## config.mk

```make
export PLATFORM = ihp-sg13g2
export DESIGN_NAME = alu_regbank
export DESIGN_NICKNAME = d
export VERILOG_FILES = /design/src/rtl/alu_regbank.sv
export SDC_FILE = /design/constraint.sdc
export NUM_CORES = 1
export LEC_CHECK = 0
export BUFFER_PORTS_ARGS = -buffer_cell sg13g2_buf_2
export CAP_MARGIN = 10
export CORE_MARGIN = 20
export CORE_UTILIZATION = 50
export CTS_BUF_LIST = sg13g2_buf_2
export DETAILED_ROUTE_END_ITERATION = 16
export HOLD_SLACK_MARGIN = 0.12
export PLACE_DENSITY = 0.7
export SLEW_MARGIN = 20
export SYNTH_ARGS = -nofsm -noshare
export SYNTH_HDL_FRONTEND = slang
export SYNTH_SLANG_ARGS = --single-unit
```

## constraint.sdc

```tcl
create_clock -name clk -period 2.5 [get_ports clk]
set_input_delay 0 -clock clk [delete_from_list [all_inputs] [get_ports clk]]
set_output_delay 0 -clock clk [all_outputs]
set_load 0.01 [all_outputs]
```

## src/rtl/alu_regbank.sv

```systemverilog
// alu_regbank: host register bank queueing ALU operations from NUM_CH channels onto one shared ALU.
// Optional feature macro: ALU_REGBANK_IRQ_EN (adds irq output and per-channel ie storage).
module alu_regbank #(
    parameter int unsigned DATA_WIDTH = 8,
    parameter int unsigned NUM_CH     = 4,
    parameter int unsigned ADDR_WIDTH = 5
) (
    input  logic                  clk,
    input  logic                  reset,
    input  logic                  enable,
    input  logic                  rd_wr,
    input  logic [ADDR_WIDTH-1:0] addr,
    input  logic [DATA_WIDTH-1:0] wr_data,
    output logic [DATA_WIDTH-1:0] rd_data,
    output logic [DATA_WIDTH-1:0] A,
    output logic [DATA_WIDTH-1:0] B,
    output logic [2:0]            oper,
    output logic                  exec,
    input  logic                  alu_done,
    input  logic [DATA_WIDTH-1:0] alu_result
`ifdef ALU_REGBANK_IRQ_EN
    ,
    output logic                  irq
`endif
);

    localparam int unsigned CH_W  = (NUM_CH > 1) ? $clog2(NUM_CH) : 1;
    localparam int unsigned IDX_W = ADDR_WIDTH - 2;

    localparam logic [1:0] REG_A    = 2'd0;
    localparam logic [1:0] REG_B    = 2'd1;
    localparam logic [1:0] REG_CTRL = 2'd2;
    localparam logic [1:0] REG_RES  = 2'd3;

    typedef enum logic [1:0] {
        ST_IDLE = 2'd0,
        ST_PEND = 2'd1,
        ST_RUN  = 2'd2
    } ch_state_e;

    ch_state_e             r_state  [NUM_CH];
    logic [DATA_WIDTH-1:0] r_a      [NUM_CH];
    logic [DATA_WIDTH-1:0] r_b      [NUM_CH];
    logic [DATA_WIDTH-1:0] r_result [NUM_CH];
    logic [2:0]            r_oper   [NUM_CH];
    logic [NUM_CH-1:0]     r_done;
    logic [NUM_CH-1:0]     r_err;
    logic [CH_W-1:0]       r_rr;

    logic [DATA_WIDTH-1:0] r_rd_data;
    logic [DATA_WIDTH-1:0] r_a_out;
    logic [DATA_WIDTH-1:0] r_b_out;
    logic [2:0]            r_oper_out;
    logic                  r_exec;

    logic [IDX_W-1:0]      w_idx;
    logic [1:0]            w_reg;
    logic                  w_hit;
    logic [CH_W-1:0]       w_ch;
    logic [NUM_CH-1:0]     w_pend;
    logic [NUM_CH-1:0]     w_busy;
    logic                  w_any_run;
    logic                  w_grant_vld;
    logic                  w_grant;
    logic [CH_W-1:0]       w_grant_ch;
    int unsigned           w_rr_idx;
    logic [NUM_CH-1:0]     w_ie;
    logic [DATA_WIDTH-1:0] w_rd_val;

    assign w_idx = addr[ADDR_WIDTH-1:2];
    assign w_reg = addr[1:0];
    assign w_hit = 32'(w_idx) < NUM_CH;
    assign w_ch  = CH_W'(w_idx);

`ifdef ALU_REGBANK_IRQ_EN
    logic [NUM_CH-1:0] r_ie;
    logic              r_irq;

    assign w_ie = r_ie;
    assign irq  = r_irq;

    // Interrupt enable storage and registered interrupt line.
    always_ff @(posedge clk or negedge reset) begin
        if (!reset) begin
            r_ie  <= '0;
            r_irq <= 1'b0;
        end else begin
            r_irq <= |(r_done & r_ie);
            if (enable && !rd_wr && w_hit && (w_reg == REG_CTRL)
                && !(wr_data[3] && w_busy[w_ch])) begin
                r_ie[w_ch] <= wr_data[7];
            end
        end
    end
`else
    assign w_ie = '0;
`endif

    // Per-channel occupancy summary.
    always_comb begin
        w_pend    = '0;
        w_busy    = '0;
        w_any_run = 1'b0;
        for (int i = 0; i < NUM_CH; i++) begin
            w_pend[i] = (r_state[i] == ST_PEND);
            w_busy[i] = (r_state[i] != ST_IDLE);
            if (r_state[i] == ST_RUN) begin
                w_any_run = 1'b1;
            end
        end
    end

    // Round-robin search over pending channels, starting at r_rr.
    always_comb begin
        w_grant_vld = 1'b0;
        w_grant_ch  = '0;
        w_rr_idx    = 0;
        for (int unsigned i = 0; i < NUM_CH; i++) begin
            w_rr_idx = 32'(r_rr) + i;
            if (w_rr_idx >= NUM_CH) begin
                w_rr_idx = w_rr_idx - NUM_CH;
            end
            if (!w_grant_vld && w_pend[CH_W'(w_rr_idx)]) begin
                w_grant_vld = 1'b1;
                w_grant_ch  = CH_W'(w_rr_idx);
            end
        end
    end

    assign w_grant = w_grant_vld && !w_any_run;

    // Host read mux; unmapped channels read as zero.
    always_comb begin
        w_rd_val = '0;
        if (w_hit) begin
            case (w_reg)
                REG_A:    w_rd_val = r_a[w_ch];
                REG_B:    w_rd_val = r_b[w_ch];
                REG_CTRL: w_rd_val = DATA_WIDTH'({w_ie[w_ch], r_err[w_ch], r_done[w_ch],
                                                  w_busy[w_ch], 1'b0, r_oper[w_ch]});
                REG_RES:  w_rd_val = r_result[w_ch];
            endcase
        end
    end

    // Channel registers and state; alu_done is applied after host access so a done-set wins.
    always_ff @(posedge clk or negedge reset) begin
        if (!reset) begin
            for (int i = 0; i < NUM_CH; i++) begin
                r_state[i]  <= ST_IDLE;
                r_a[i]      <= '0;
                r_b[i]      <= '0;
                r_result[i] <= '0;
                r_oper[i]   <= '0;
            end
            r_done <= '0;
            r_err  <= '0;
            r_rr   <= '0;
        end else begin
            if (enable && w_hit) begin
                if (rd_wr) begin
                    if (w_reg == REG_CTRL) begin
                        r_done[w_ch] <= 1'b0;
                    end
                end else begin
                    case (w_reg)
                        REG_A: r_a[w_ch] <= wr_data;
                        REG_B: r_b[w_ch] <= wr_data;
                        REG_CTRL: begin
                            if (!wr_data[3]) begin
                                r_oper[w_ch] <= wr_data[2:0];
                            end else if (w_busy[w_ch]) begin
                                r_err[w_ch] <= 1'b1;
                            end else begin
                                r_oper[w_ch]  <= wr_data[2:0];
                                r_state[w_ch] <= ST_PEND;
                                r_done[w_ch]  <= 1'b0;
                                r_err[w_ch]   <= 1'b0;
                            end
                        end
                        default: ;
                    endcase
                end
            end

            for (int i = 0; i < NUM_CH; i++) begin
                if (alu_done && (r_state[i] == ST_RUN)) begin
                    r_state[i]  <= ST_IDLE;
                    r_result[i] <= alu_result;
                    r_done[i]   <= 1'b1;
                end
            end

            if (w_grant) begin
                r_state[w_grant_ch] <= ST_RUN;
                if (32'(w_grant_ch) == NUM_CH - 1) begin
                    r_rr <= '0;
                end else begin
                    r_rr <= w_grant_ch + CH_W'(1);
                end
            end
        end
    end

    // ALU operand snapshot, start pulse and host read data.
    always_ff @(posedge clk or negedge reset) begin
        if (!reset) begin
            r_rd_data  <= '0;
            r_a_out    <= '0;
            r_b_out    <= '0;
            r_oper_out <= '0;
            r_exec     <= 1'b0;
        end else begin
            r_exec <= w_grant;
            if (w_grant) begin
                r_a_out    <= r_a[w_grant_ch];
                r_b_out    <= r_b[w_grant_ch];
                r_oper_out <= r_oper[w_grant_ch];
            end
            if (enable && rd_wr) begin
                r_rd_data <= w_rd_val;
            end
        end
    end

    assign rd_data = r_rd_data;
    assign A       = r_a_out;
    assign B       = r_b_out;
    assign oper    = r_oper_out;
    assign exec    = r_exec;

endmodule

```

==> impl_metrics.toml, run 1 <==
[outcome]
outcome = "finished with violations"
violations = "fanout limit"

[floorplan]
start_util_pct = 51.1
nWellTaps = 0
die_area_mm2 = 0.0424
row_count = 43
die_y_um = 206
core-area_mm2 = 0.0269
ios = 54
die_x_um = 206

[finish]
fill_cells = 1363
drive_above_1_share_pct = 14.7
antenna_cells = 0
multi_input_area_mm2 = 0.00549
area_delta_synth_final_pct = 11.7
num-nets-final = 783
final_cells = 761
seq_area_mm2 = 0.00754

[sta]
drv_fanout = 1
max_slew.worst_pin.slew_ns = 0.716
setup_viol = 0
finalCritPeriodShare_pct = 93.3
max_freq_mhz = 429
slew-limit-headroom_pct = 71.4
rsz0062_at_grt = "no"
clock_skew_ns = 0.0243
min_period_ns = 2.33
fin_tns_setup_ns = 0
drv_slew = 0
hold_viol = 0
hold-worst-slack_ns = 0.184

[setup_path]
crit_family = "buffers and inverters"
critPathSlowestCell = "dlygate4sd3_1"
cp_max_fo = 8
path_class = "in -> reg"
cp.required_ns = 2.85
crit_path_end_kind = "register"
path_cells = "dlygate4sd3_1 > buf_2 > buf_1 > nor2b_1 > nand2_2 > dlygate4sd3_1 > nor3_2 > dlygate4sd3_1 > and2_1 > a21oi_1 > dlygate4sd3_1"
cp_slowest_stage_delay_ns = 0.44
crit_path_frequent_cell = "dlygate4sd3_1"
startpoint_type = "input pin"
critPathBufInv = 6
arrival_ns = 2.68

[drt]
drtAntennaViolNets = 0
wl_metal3_um = 12200
post_drt_wl_per_cell_um = 36.5
drc = 0
routed_wl_um = 27800
vias = 5370
viasPerCell = 7.06
dr.pass1.iters = 4
drtIter0Drc = 294
wl_metal2_um = 14500
wl_metal4_um = 1050

[logic_synthesis]
syn_nets = 621
synth_cells = 595
ys_warn_count = 1
ys_ff_latch = 154
yosysSeqAreaShare_pct = 54.9
synth_cell_type_count = 29
syn-cell-area_mm2 = 0.0137
syn_area_per_cell_um2 = 23.1

[placement]
dp_cells = 662
dp_hpwl_um = 20100
gp_congestion = 0.483
portBuffers = 53

[grt]
grt_pass1_wl_um = 42000
grt_pass1_vias = 5702
grt_max_degree = 17
grt_antenna_before_repair = 0
grt_use_total_pct = 8.80
gr-total-overflow = 0

[clocking]
htree_num_levels = 5
hold_buffers = 34
tritoncts = "built"
clk_latency_ns = 0.46
cts_made_buffers = 49
clk_pin_slew_ns = 0.06
cts_setup_buffers = 0
clockBufferDepth = 3
ctsResizeCount = 0
root_buffer = "buf_2"
cts.sinks = 154

[power]
p_per_area_mw_per_mm2 = 462
p_leak_nw = 821
vdd_drop_max_mv = 5.45

[worst_hold_path]
hp-class = "in -> reg"

[flow_run]
drv_cap = 0
[metal layers]
metal	share of wire (%)	global-route usage, %	vias to the layer above
Metal1	-	-	2627
Metal2	52	21.9	2575
Metal5	0.083	0	-
Metal3	44	14.0	165
Metal4	3.8	0.201	3
[cells by family after synthesis]
| logic type | share of synthesized area [%] |
|---|---|
| AOI/OAI and AO/OA | 7.54 |
| buffers and inverters | 5.21 |
| DFF | 54.9 |
| muxes | 26.5 |
| and+or+nand+nor | 5.82 |
[sequential cells by signal (all words and copies together), names as in the netlist]
name	flops
rd_data	8
A	8
oper	3
r_result	32
exec	1
r_err	4
r_state	8
r_a	32
r_done	4
r_oper	12
B	8
r_b	32
r_rr	2
[stage by stage]
stage	worst slack (ns)	utilization, %	area (µm²)	power, mW
3_3_place_gp	0.765	52.6	14200	6.05
4_1_cts	0.217	56.4	15200	7.10
5_1_grt	0.0675	57.0	15400	7.41
6_report	0.167	57.0	15400	7.10
2_1_floorplan	1.28	-	13700	5.64
3_5_place_dp	0.677	52.6	14200	6.11
[synthesized netlist by cell type, drive strengths merged]
| library cell | n | area, µm² |
|---|---|---|
| buf | 48 | 521 |
| nand2b | 7 | 74.4 |
| mux2 | 136 | 2470 |
| a22oi | 38 | 412 |
| inv | 36 | 196 |
| nand2 | 46 | 337 |
| nor4 | 3 | 54.4 |
| or2 | 1 | 9.07 |
| nor2b | 11 | 99.8 |
| mux4 | 31 | 1180 |
| nor2 | 15 | 116 |
| o21ai | 18 | 163 |
| and2 | 8 | 72.6 |
| a221oi | 15 | 218 |
| nor3 | 2 | 25.4 |
| a21o | 3 | 38.1 |
| nand4 | 1 | 10.9 |
| a21oi | 22 | 205 |
| dfrbpq | 154 | 7540 |
[final cells by class]
type / instances / share of cell area (%)
clock inverter: 6 / 0.213
timing repair buffer: 159 / 10.8
clock buffer: 49 / 2.89
multi-input combinational: 357 / 35.7
sequential: 154 / 49.1
inverter: 36 / 1.28
[worst min-delay path, stage by stage]
cell	delay, ns
dlygate4sd3_1	0.36
buf_2	0.12
mux2_1	0.12
[power by group]
group          internal (mW)  switching, mW  total [mW]
Combinational          0.848          0.796        1.64
Clock                  0.394          0.606        1.00
Sequential              4.19          0.266        4.46
[cell usage in the layout (no fill, tap or decap), drive strengths merged]
| master | instances |
|---|---|
| buf | 164 |
| dfrbpq | 154 |
| mux2 | 136 |
| nand2 | 46 |
| dlygate4sd3 | 44 |
| inv | 42 |
| a22oi | 38 |
| mux4 | 31 |
| a21oi | 22 |
| o21ai | 18 |
| a221oi | 15 |
| nor2 | 15 |
| nor2b | 11 |
| and2 | 8 |
| nand2b | 7 |
| a21o | 3 |
| nor4 | 3 |
| nor3 | 2 |
| nand4 | 1 |
| or2 | 1 |
[worst paths after layout]
check,from,cells after the start,slack [ns],end
worst min register to register,r_err[2],2,0.30,r_err[2]
min in group asynchronous,reset,3,0.29,r_b[20]
max in group asynchronous,reset,5,1.63,r_a[18]
worst min-delay path,wr_data[2],3,0.18,r_b[18]
worst max-delay path,addr[1],11,0.17,r_err[3]
worst max register to register,r_rr[1],7,0.64,B[3]
(Power assumes the default switching activity.)
==> run 2: changes to the inputs <==
--- a/config.mk
+++ b/config.mk
@@ -5,6 +5,7 @@
 export SDC_FILE = /design/constraint.sdc
 export NUM_CORES = 1
 export LEC_CHECK = 0
+export ABC_AREA = 1
 export BUFFER_PORTS_ARGS = -buffer_cell sg13g2_buf_2
 export CAP_MARGIN = 10
 export CORE_MARGIN = 20
@@ -13,6 +14,7 @@
 export DETAILED_ROUTE_END_ITERATION = 16
 export HOLD_SLACK_MARGIN = 0.12
 export PLACE_DENSITY = 0.7
+export REMOVE_ABC_BUFFERS = 1
 export SLEW_MARGIN = 20
 export SYNTH_ARGS = -nofsm -noshare
 export SYNTH_HDL_FRONTEND = slang
==> impl_metrics.toml, run 2 <==
[setup_path]
cp_slowest_stage_delay_ns = 0.51
critPathSlowestCell = "dlygate4sd3_1"
arrival_ns = 2.67
crit_path_frequent_cell = "dlygate4sd3_1"
crit_path_end_kind = "register"
path_class = "in -> reg"
cp.required_ns = 2.82
startpoint_type = "input pin"
cp_max_fo = 6
path_cells = "dlygate4sd3_1 > buf_2 > nor2_2 > dlygate4sd3_1 > inv_1 > a21oi_1 > nor4_2 > buf_2 > nor2_1 > nor2b_2 > dlygate4sd3_1 > nand2_2 > nand2_1 > o21ai_1 > dlygate4sd3_1"
crit_start = "addr[3]"
reg2reg_from = "r_state[1]"

[floorplan]
start_util_pct = 51.7
die_area_mm2 = 0.0431
nWellTaps = 0
core-area_mm2 = 0.0272
row_count = 43
ios = 54
die_x_um = 208
die_y_um = 208

[clocking]
root_buffer = "buf_2"
clk_latency_ns = 0.46
cts.sinks = 154
cts_made_buffers = 49
htree_num_levels = 5
ctsResizeCount = 0
clockBufferDepth = 3
tritoncts = "built"
clk_pin_slew_ns = 0.06

[logic_synthesis]
synth-simple-area-share_pct = 23.3
syn_area_per_cell_um2 = 15.7
ys_ff_latch = 154
synthFlopType = "dfrbpq_1"
synth_cells = 893
yosysSeqAreaShare_pct = 53.7
synth_xor_xnor_area_share_pct = 0.207
yosysMostFrequentCell = "nand2_1"
synth_cell_type_count = 30
netlist.area_leader.share_pct = 53.7
synth_compound_area_share_pct = 16.5
ys_warn_count = 1
syn-cell-area_mm2 = 0.0140
synth_area_leaders = "dfrbpq_1 (54%), o21ai_1 (8.8%), nand2_1 (8.3%)"
yosysTopAreaCell = "dfrbpq_1"
synth_comb_area_leader = "simple AND/OR/NAND/NOR gates"
yosys-top-cells-count = "nand2_1 (160), dfrbpq_1 (154), o21ai_1 (136), nand3_1 (88), a22oi_1 (61)"
muxShareOfSynthArea_pct = 0

[finish]
antenna_cells = 0
drive_above_1_share_pct = 13.3
multi_input_area_mm2 = 0.00562
layout_common_cells = "nand2_1 (160), dfrbpq_1 (154), o21ai_1 (136)"
final_cells = 1084
seq_area_mm2 = 0.00754
fin_util_pct = 58.3
largestRegisters = "r_a x32, r_b x32, r_result x32"
fill_cells = 1516
final_cell_area_mm2 = 0.0158
area_delta_synth_final_pct = 12.7
num-nets-final = 1106
final_common_cell = "nand2_1"

[sta]
drv_slew = 0
slew-limit-headroom_pct = 80.1
hold_viol = 0
max_slew.worst_pin.slew_ns = 0.500
hold-worst-slack_ns = 0.174
min_period_ns = 2.35
setup_slack_ns = 0.149
fin_tns_setup_ns = 0
finalCritPeriodShare_pct = 94.1
rsz0062_at_grt = "no"
max_freq_mhz = 425
clock_skew_ns = 0.0387
drv_fanout = 1
setup_viol = 0

[outcome]
outcome = "finished with violations"
violations = "fanout limit"

[drt]
drc = 0
post_drt_wl_per_cell_um = 28.9
wl_metal2_um = 15200
dr.pass1.iters = 5
dr.max_layer_used = "Metal5"
drtIter0Drc = 464
drtAntennaViolNets = 0
routed_wl_um = 31300
wl_metal3_um = 14600
vias = 7119
viasPerCell = 6.57
wl_metal4_um = 1440

[grt]
gr-total-overflow = 0
grt_max_degree = 17
grt_use_total_pct = 9.77
grt_pass1_vias = 7081
grt_pass1_wl_um = 47900
grt_antenna_before_repair = 0

[power]
p_per_area_mw_per_mm2 = 531
power_mw = 8.40
p_leak_nw = 779
vdd_drop_max_mv = 54.3

[placement]
dp_cells = 986
gp_congestion = 0.488
dp_hpwl_um = 22700
portBuffers = 53
dp_slack_ns = 0.539
placed_cell_area_mm2 = 0.0147

[worst_hold_path]
hp-class = "in -> reg"
hp-start = "addr[4]"

[flow_run]
drv_cap = 0
[run 2: cell families after synthesis]
| group | count (synthesis) |
|---|---|
| compound gates | 240 |
| xor+xnor | 2 |
| buf+inv | 109 |
| simple gates | 388 |
| flops | 154 |
[run 2: path summary, 6_finish.rpt]
kind	end	depth (start not counted)	slack, ns
max	r_oper[4]	15	0.15
min	r_a[22]	5	0.17
max reg2reg	r_oper[8]	10	0.45
min reg2reg	rd_data[3]	2	0.29
max in group asynchronous	r_result[23]	6	1.40
min in group asynchronous	r_b[24]	3	0.31
[run 2: worst max-delay path, delay by kind of cell]
family | cells | cell delay (ns)
compound gates | 2 | 0.14
simple gates | 6 | 0.53
buf+inv | 7 | 2.01
[run 2: area by class of cell]
type / count / share of cell area (%)
Sequential cell: 154 / 47.7
Clock buffer: 49 / 2.81
Multi-Input combinational cell: 630 / 35.5
Timing Repair Buffer: 195 / 12.0
Inverter: 50 / 1.81
Clock inverter: 6 / 0.206
[run 2: power breakdown]
group	internal, mW	switching [mW]	total [mW]
Combinational	1.09	1.78	2.87
Clock	0.394	0.598	0.992
Sequential	4.25	0.289	4.54
Total	5.73	2.67	8.40
[run 2: routing by layer]
metal | track usage (%) | vias up
Metal5 | 0 | -
Metal4 | 0.0833 | 4
Metal3 | 16.4 | 222
Metal2 | 23.3 | 3361
Metal1 | - | 3532
[run 2: timing repair]
action                                  in CTS  in global routing
setup buffers                                0                  4
endpoints found under the setup margin       0                  4
hold buffers                                33                  6
hold endpoints to repair                   147                 15
